--- src/rtl/nested_sum_pkg.sv ---
// Shared types and constants for the nested-loop summation engine.
// Holds the FSM state encoding and the accumulate-mode constants.
package nested_sum_pkg;

  typedef enum logic [1:0] {
    IDLE = 2'b00,
    BUSY = 2'b01,
    DONE = 2'b10
  } state_t;

  localparam logic MODE_COUNT = 1'b0;
  localparam logic MODE_J     = 1'b1;

endpackage

--- src/rtl/nsum_ctrl.sv ---
// Control FSM for nested_sum_unit: sequences accept, loop steps and drain.
// In: n_valid, abort, sum_ready, loop flags. Out: load, step, i_dec, state flags.
module nsum_ctrl
  import nested_sum_pkg::*;
(
  input  logic clk,
  input  logic reset,
  input  logic n_valid,
  input  logic abort,
  input  logic sum_ready,
  input  logic n_is_zero,
  input  logic j_eq_i,
  input  logic i_eq_1,
  output logic load,
  output logic step,
  output logic i_dec,
  output logic is_idle,
  output logic is_busy,
  output logic is_done
);

  state_t state_q;
  state_t state_d;

  always_ff @(posedge clk or posedge reset) begin
    if (reset) begin
      state_q <= IDLE;
    end else begin
      state_q <= state_d;
    end
  end

  always_comb begin
    state_d = state_q;
    load    = 1'b0;
    step    = 1'b0;
    i_dec   = 1'b0;
    unique case (state_q)
      IDLE: begin
        if (n_valid) begin
          load    = 1'b1;
          state_d = n_is_zero ? DONE : BUSY;
        end
      end
      BUSY: begin
        // abort beats the final iteration; acc is left untouched
        if (abort) begin
          state_d = IDLE;
        end else begin
          step = 1'b1;
          if (j_eq_i) begin
            if (i_eq_1) begin
              state_d = DONE;
            end else begin
              i_dec = 1'b1;
            end
          end
        end
      end
      DONE: begin
        if (sum_ready) begin
          state_d = IDLE;
        end
      end
      default: begin
        state_d = IDLE;
      end
    endcase
  end

  assign is_idle = (state_q == IDLE);
  assign is_busy = (state_q == BUSY);
  assign is_done = (state_q == DONE);

endmodule

--- src/rtl/nested_sum_unit.sv ---
// Nested-loop summation engine: i = N..1, j = 1..i, adds 1 or j per step.
// Ports: n_in/n_valid/n_ready in, sum/sum_valid/sum_ready out, mode, abort, overflow, busy.
module nested_sum_unit
  import nested_sum_pkg::*;
#(
  parameter int N_W   = 8,
  parameter int SUM_W = 32
) (
  input  logic             clk,
  input  logic             reset,
  input  logic [N_W-1:0]   n_in,
  input  logic             n_valid,
  output logic             n_ready,
  input  logic             mode,
  input  logic             abort,
  output logic [SUM_W-1:0] sum,
  output logic             sum_valid,
  input  logic             sum_ready,
  output logic             overflow,
  output logic             busy
);

  logic [N_W-1:0]   i_q;
  logic [N_W-1:0]   j_q;
  logic [SUM_W-1:0] acc_q;
  logic             ovf_q;
  logic             mode_q;

  logic load;
  logic step;
  logic i_dec;
  logic is_idle;
  logic is_busy;
  logic is_done;
  logic n_is_zero;
  logic j_eq_i;
  logic i_eq_1;

  logic [SUM_W-1:0] addend;
  logic [SUM_W:0]   add_w;

  assign n_is_zero = (n_in == '0);
  assign j_eq_i    = (j_q == i_q);
  assign i_eq_1    = (i_q == N_W'(1));

  // one extra bit so the carry feeds the sticky overflow
  assign addend = (mode_q == MODE_J) ? SUM_W'(j_q) : SUM_W'(1);
  assign add_w  = {1'b0, acc_q} + {1'b0, addend};

  nsum_ctrl u_ctrl (
    .clk       (clk),
    .reset     (reset),
    .n_valid   (n_valid),
    .abort     (abort),
    .sum_ready (sum_ready),
    .n_is_zero (n_is_zero),
    .j_eq_i    (j_eq_i),
    .i_eq_1    (i_eq_1),
    .load      (load),
    .step      (step),
    .i_dec     (i_dec),
    .is_idle   (is_idle),
    .is_busy   (is_busy),
    .is_done   (is_done)
  );

  always_ff @(posedge clk or posedge reset) begin
    if (reset) begin
      i_q    <= '0;
      j_q    <= '0;
      acc_q  <= '0;
      ovf_q  <= 1'b0;
      mode_q <= MODE_COUNT;
    end else if (load) begin
      i_q    <= n_in;
      j_q    <= N_W'(1);
      acc_q  <= '0;
      ovf_q  <= 1'b0;
      mode_q <= mode;
    end else if (step) begin
      acc_q <= add_w[SUM_W-1:0];
      ovf_q <= ovf_q | add_w[SUM_W];
      if (i_dec) begin
        i_q <= i_q - N_W'(1);
        j_q <= N_W'(1);
      end else if (!j_eq_i) begin
        j_q <= j_q + N_W'(1);
      end
    end
  end

  assign n_ready   = is_idle;
  assign busy      = is_busy;
  assign sum_valid = is_done;
  assign sum       = acc_q;
  assign overflow  = ovf_q;

endmodule

--- config.mk ---
export PLATFORM = asap7
export DESIGN_NAME = nested_sum_unit
export DESIGN_NICKNAME = d
export VERILOG_FILES = /design/src/rtl/nested_sum_pkg.sv /design/src/rtl/nsum_ctrl.sv /design/src/rtl/nested_sum_unit.sv
export SDC_FILE = /design/constraint.sdc
export NUM_CORES = 1
export LEC_CHECK = 0
export BUFFER_PORTS_ARGS = -buffer_cell BUFx4_ASAP7_75t_R
export CAP_MARGIN = 20
export CORE_UTILIZATION = 30
export CORNER = WC
export DETAILED_ROUTE_END_ITERATION = 8
export PLACE_DENSITY = 0.54
export SETUP_SLACK_MARGIN = 15.0
export SLEW_MARGIN = 5
export SYNTH_ARGS = -nofsm -noshare
export SYNTH_HDL_FRONTEND = slang
export SYNTH_SLANG_ARGS = --single-unit
export TNS_END_PERCENT = 20
--- constraint.sdc ---
# times in ps, capacitances in fF
create_clock -name clk -period 880 [get_ports clk]
set_clock_uncertainty 10 [all_clocks]
set_input_delay 132 -clock clk [delete_from_list [all_inputs] [get_ports clk]]
set_output_delay 132 -clock clk [all_outputs]
set_load 0.5 [all_outputs]
### Word level (Yosys, flattened, before mapping)

Index checks and enable logic that the tools add are counted.

| operators by class | value |
|---|---|
| add/sub/neg operators | 3 |
| equality and inequality tests | 9 |
| mux-type cells | 27 |
| reduce and logical (&&, ||, !) cells | 7 |
| bitwise gates (word level) | 1 |

Operators by type and width:

| operator | count |
|---|---|
| 32-bit two-way mux | 2 |
| 8-bit two-way mux | 8 |
| 32-bit by 8-bit adder with 33-bit output | 1 |
| 2-bit two-way mux | 6 |
| 1-bit two-way mux | 10 |
| 8-bit by 1-bit adder with 8-bit output, second input constant | 1 |
| 8-bit by 1-bit equality test with 1-bit output, second input constant | 1 |
| 8-bit equality test | 1 |
| 8-bit zero test | 1 |
| 8-bit by 1-bit subtractor with 8-bit output, second input constant | 1 |
| 3-bit by 2-bit inequality test with 1-bit output, second input constant | 2 |
| 2-bit case mux with 3 select lines | 1 |
| 2-bit AND reduction | 2 |
| 4-bit AND reduction | 1 |
| 2-bit nonzero test | 2 |
| 3-bit inequality test, second input constant | 1 |
| 2-bit by 1-bit equality test with 1-bit output, second input constant | 1 |
| 2-bit equality test, second input constant | 1 |
| 2-bit zero test | 1 |
| 2-bit by 1-bit inequality test with 1-bit output, second input constant | 1 |
| 2-bit inequality test, second input constant | 1 |
| 1-bit OR | 1 |

| storage, ports and cells | value |
|---|---|
| output and inout bits | 36 |
| bits of input ports | 14 |
| register bits | 52 |

### Depth between registers and ports, before layout

| logic depth | value |
|---|---|
| depth in word-level cells | 8 |
| gate-level depth with buffers | 10 |
| gate-level depth less buffers | 7 |

### Hierarchy

A second synthesis with hierarchy kept.

| unflattened totals | value |
|---|---|
| cells, all modules | 440 |
| area, all modules | 57.518 um2 |

Modules (own cells, without submodules):

| module | times used | area an instance (um2) | cells each |
|---|---|---|---|
| nested_sum_unit | 1 | 55.054 | 416 |
| nsum_ctrl | 1 | 2.464 | 24 |

### Least setup slack after synthesis

OpenSTA, ideal clock, no wires.

| path | value |
|---|---|
| path type | register to register |
| start | register acc_q[8], in the netlist sum[8] |
| end | register ovf_q, in the netlist overflow |
| data arrival time | 536.3 ps |
| library setup time | 40.6 ps |
| stages on the path, launching flop included | 9 |
| required time | 829.4 ps |
| buffers on the path | 1 |
| slack | 293.1 ps |
| cell sequence | DFFASRHQNx1 OR3x1 OR4x1 OR3x1 BUFx6f OR2x6 OR5x1 OR3x1 OAI22x1 |

| on the way | value |
|---|---|
| word-level cells in the longest chain between the ends | 4 |

Ends and longest elaborated chain:

| item | line | source |
|---|---|---|
| start, declared | nested_sum_unit.sv:25 | `logic [SUM_W-1:0] acc_q;` |
| start signal, assigned | nested_sum_unit.sv:81 | `acc_q <= add_w[SUM_W-1:0];` |
| 32-bit by 8-bit adder with 33-bit output | nested_sum_unit.sv:48 | `assign add_w = {1'b0, acc_q} + {1'b0, addend};` |
| 1-bit OR | nested_sum_unit.sv:82 | `ovf_q <= ovf_q \| add_w[SUM_W];` |
| 1-bit two-way mux | nested_sum_unit.sv:80 | `end else if (step) begin` |
| 1-bit two-way mux | nested_sum_unit.sv:74 | `end else if (load) begin` |
| end signal, assigned | nested_sum_unit.sv:82 |  |
| end, declared | nested_sum_unit.sv:26 | `logic ovf_q;` |

No other way between the ends. The select of a mux whose other input is x is not followed.
A chain may end at the register's enable or synchronous reset.

### Worst setup path after layout

| path | value |
|---|---|
| start | register mode_q |
| end | register acc_q[31], in the netlist sum[31] |

| on the way | value |
|---|---|
| word-level cells in the longest chain between the ends | 4 |

Ends and longest elaborated chain:

| item | line | source |
|---|---|---|
| start, declared | nested_sum_unit.sv:27 | `logic mode_q;` |
| start signal, assigned | nested_sum_unit.sv:79 | `mode_q <= mode;` |
| 8-bit two-way mux | nested_sum_unit.sv:47 | `assign addend = (mode_q == MODE_J) ? SUM_W'(j_q) : SUM_W'(1);` |
| 32-bit by 8-bit adder with 33-bit output | nested_sum_unit.sv:48 |  |
| 32-bit two-way mux | nested_sum_unit.sv:80 |  |
| 32-bit two-way mux | nested_sum_unit.sv:74 |  |

No other way between the ends. The select of a mux whose other input is x is not followed.

==> flow_summary.toml <==
[run_status]
status = "completed"

[routing]
vias = 4395
wl_m4_microns = 93
finalWirelength_mm = 1.33
m2_length_microns = 562
wire_per_inst_microns = 2.07
route.m3.wl_microns = 641
drcViolationCount = 0
viasPerCell = 6.87
first_pass_iters = 4
ant_nets = 0
first_iter_violations = 101

[setup_path]
cp_max_fo = 21
worst-endpoint-required_ps = 930
path_class = "reg -> reg"
startpoint_type = "flop"
cp-end-kind = "flop"
worst_path_largest_cell_delay_ps = 129
regToRegStartpoint = "mode_q"
slowest_stage = "DFFASRHQNx1"
cp_cell_sequence = "BUFx2, NOR2x1, NAND2x1, AO221x1, AO32x1, OAI21x1, AND5x1, OA21x2"
cp.arrival_ps = 743
reg2reg_to = "sum[31]"
r2r_slack_ps = 187
ff2ff_path_depth = 8

[logic_synthesis]
synth.largest_area_cell = "DFFASRHQNx1"
ys_seq_elements = 52
async_reset_ff_frac = 1.00
avgSynthCellArea_sq_um = 0.130
syn_area_sq_um = 59.1
seq_area_frac_synth = 0.333
synth_ff_type = "DFFASRHQNx1"
syn-instance-count = 456
yosys.area.top_type_share = 0.333
yosys_warnings = 1
synthTopCellsByArea = "DFFASRHQNx1, XNOR2x2, NOR2x1"
synth_cell_types = 38

[timing]
hold_viol_final = 0
setup_viol = 0
slew_viol_final = 0
period_share = 0.788
tns_ps = 0
max_freq_mhz = 1440
fin_crit_ps = 693
rsz0062_at_grt = "no"
slew-limit-headroom = 0.188
worstMarginPinSlew_ps = 260

[place]
port_buffers = 49
dpl.hpwl_microns = 995
globalplace.congestion = 0.564

[power]
p_sw_frac = 0.414
finalPower_mw = 0.207
p_comb_frac = 0.516
internal_power_mw = 0.120
peakVddDrop_mv = 0.888
switchingPower_mw = 0.0857
power_frac_clock = 0.145
cellPowerDensity_nw_per_um2 = 3030
leakagePower_nw = 787
pwr-share-seq = 0.339

[clock_network]
path_clk_slew_ps = 44
cts_made_buffers = 5
hold_buffers = 0
cts_htree_levels = 2
post-cts-setup-buffers = 0
clock-sinks = 52
clockBufferDepth = 2
clockRootBuffer = "BUFx4"
cts_tree = "built"
clkLatencyLatePin_ps = 88
cts_resized = 0

[floorplan]
io_pins = 50
die_area_sq_um = 257
rows = 51
start_util = 0.307
die_x_microns = 16.0
fp.coreArea_sq_um = 193
die_y_microns = 16.0

[global_routing]
grt_util_all_layers = 0.0624
grt_pass1_wl_mm = 2.07
grt_max_degree = 32
overflow = 0
grt_pass1_vias = 3986

[min_path]
min_from = "sum_ready"
min_path_type = "in -> reg"
hold_depth = 3
hold_end = "u_ctrl.state_q[1]"

[layout]
antennaDiodeCount = 0
syn_to_final_growth_pct = 15.4
layout.nets = 552
drive_gt1_frac = 0.312

[run]
max_cap_violations = 0
[worst max-delay path, delay by kind of cell, from the launching register on]
kind                   cells  cell delay, ps
and+or+nand+nor            3             173
buffers and inverters      1              87
AOI/OAI and AO/OA          4             260
DFF                        1             129
[layer usage]
layer	vias up	track usage	share of wire
M7	-	0	0
M2	2469	0.148	0.42
M5	0	0.0127	0.021
M3	203	0.125	0.48
M4	41	0.0175	0.070
M1	1682	-	-
M6	0	0	0
[state kept, by name, summed over array words and instances, names as in the netlist]
signal,cells
u_ctrl.state_q,2
overflow,1
mode_q,1
sum,32
i_q,8
j_q,8
[synthesized netlist by cell type (7+ instances only)]
library cell,count
AND2x2,29
AND3x1,25
AND4x1,7
AO21x1,30
AOI21x1,11
BUFx2,30
DFFASRHQNx1,52
INVx1,56
NAND2x1,22
NOR2x1,31
OA211x2,11
OA21x2,12
OAI21x1,10
OR3x1,24
OR4x1,22
XNOR2x2,30
[layout make-up]
class	count	area [sq um]
well taps	102	2.97
clock buffers	7	0.787
multi-input cells	316	34.6
fillers	1012	124
flip-flops and latches	52	19.7
tie cells	52	2.27
inverters	56	2.46
repair buffers	55	5.45
[cell usage in the layout, fill, tap and decap left out, types with 2 or more instances in the layout]
cell type	netlist	layout
AND3x1	25	25
AO211x2	4	4
MAJx2	2	2
OR5x1	6	6
INVx1	56	55
NAND2x1	22	22
NAND3x1	4	4
AND5x1	5	5
AOI211x1	2	2
AO31x2	3	3
XNOR2x2	30	30
AO32x1	3	3
DFFASRHQNx1	52	52
AND4x1	7	7
BUFx2	30	6
TIEHIx1	1	52
OR3x1	24	24
OAI22x1	2	2
OAI21x1	10	10
AOI21x1	11	11
OA211x2	11	11
AO21x1	30	30
OA21x2	12	12
OR2x2	6	6
NOR2x1	31	31
AO221x1	3	3
OR4x1	22	22
XOR2x2	3	3
BUFx4	0	54
AOI221x1	2	2
AND2x2	29	29
[worst max-delay path by stage]
stage / slack, ps / end / cells after the start / startpoint
floorplan: 293 / overflow / 8 / sum[8]
global placement: 201 / sum[31] / 8 / mode_q
detailed placement: 195 / sum[31] / 8 / mode_q
CTS: 187 / sum[31] / 8 / mode_q
global route: 162 / sum[31] / 8 / mode_q
finish: 187 / sum[31] / 8 / mode_q
[metrics by stage]
step / util / instances / hold slack (ps) / cell area (sq um) / setup slack [ps]
after floorplan: - / 507 / 70.1 / 61.3 / 293
after global placement: 0.350 / 633 / 75.5 / 67.4 / 201
after detailed placement: 0.350 / 633 / 74.1 / 67.4 / 195
after CTS: 0.354 / 640 / 65.5 / 68.2 / 187
after global routing: 0.354 / 640 / 63.6 / 68.2 / 162
final: 0.354 / 640 / 69.5 / 68.2 / 187
[power by group through the flow]
stage	Clock [mW]	Sequential [mW]	Combinational, mW
5_1_grt	0.0327	0.0712	0.112
2_1_floorplan	0	0.0652	0.0946
3_5_place_dp	0	0.0715	0.107
4_1_cts	0.0311	0.0702	0.108
3_3_place_gp	0	0.0712	0.107
6_report	0.0300	0.0702	0.107
[cell families (layout without fill, tap and decap cells)]
group	after synthesis	count (layout)	synth area share
AO/OA/AOI/OAI	98	98	0.201
buffers and inverters	87	118	0.0809
adder cells (fa/ha/maj)	2	2	0.00444
flip-flops	52	52	0.333
AND/OR/NAND/NOR	183	183	0.290
other	1	52	0.000740
XOR/XNOR	33	33	0.0895
No activity file was read; power rests on OpenSTA's default activity.
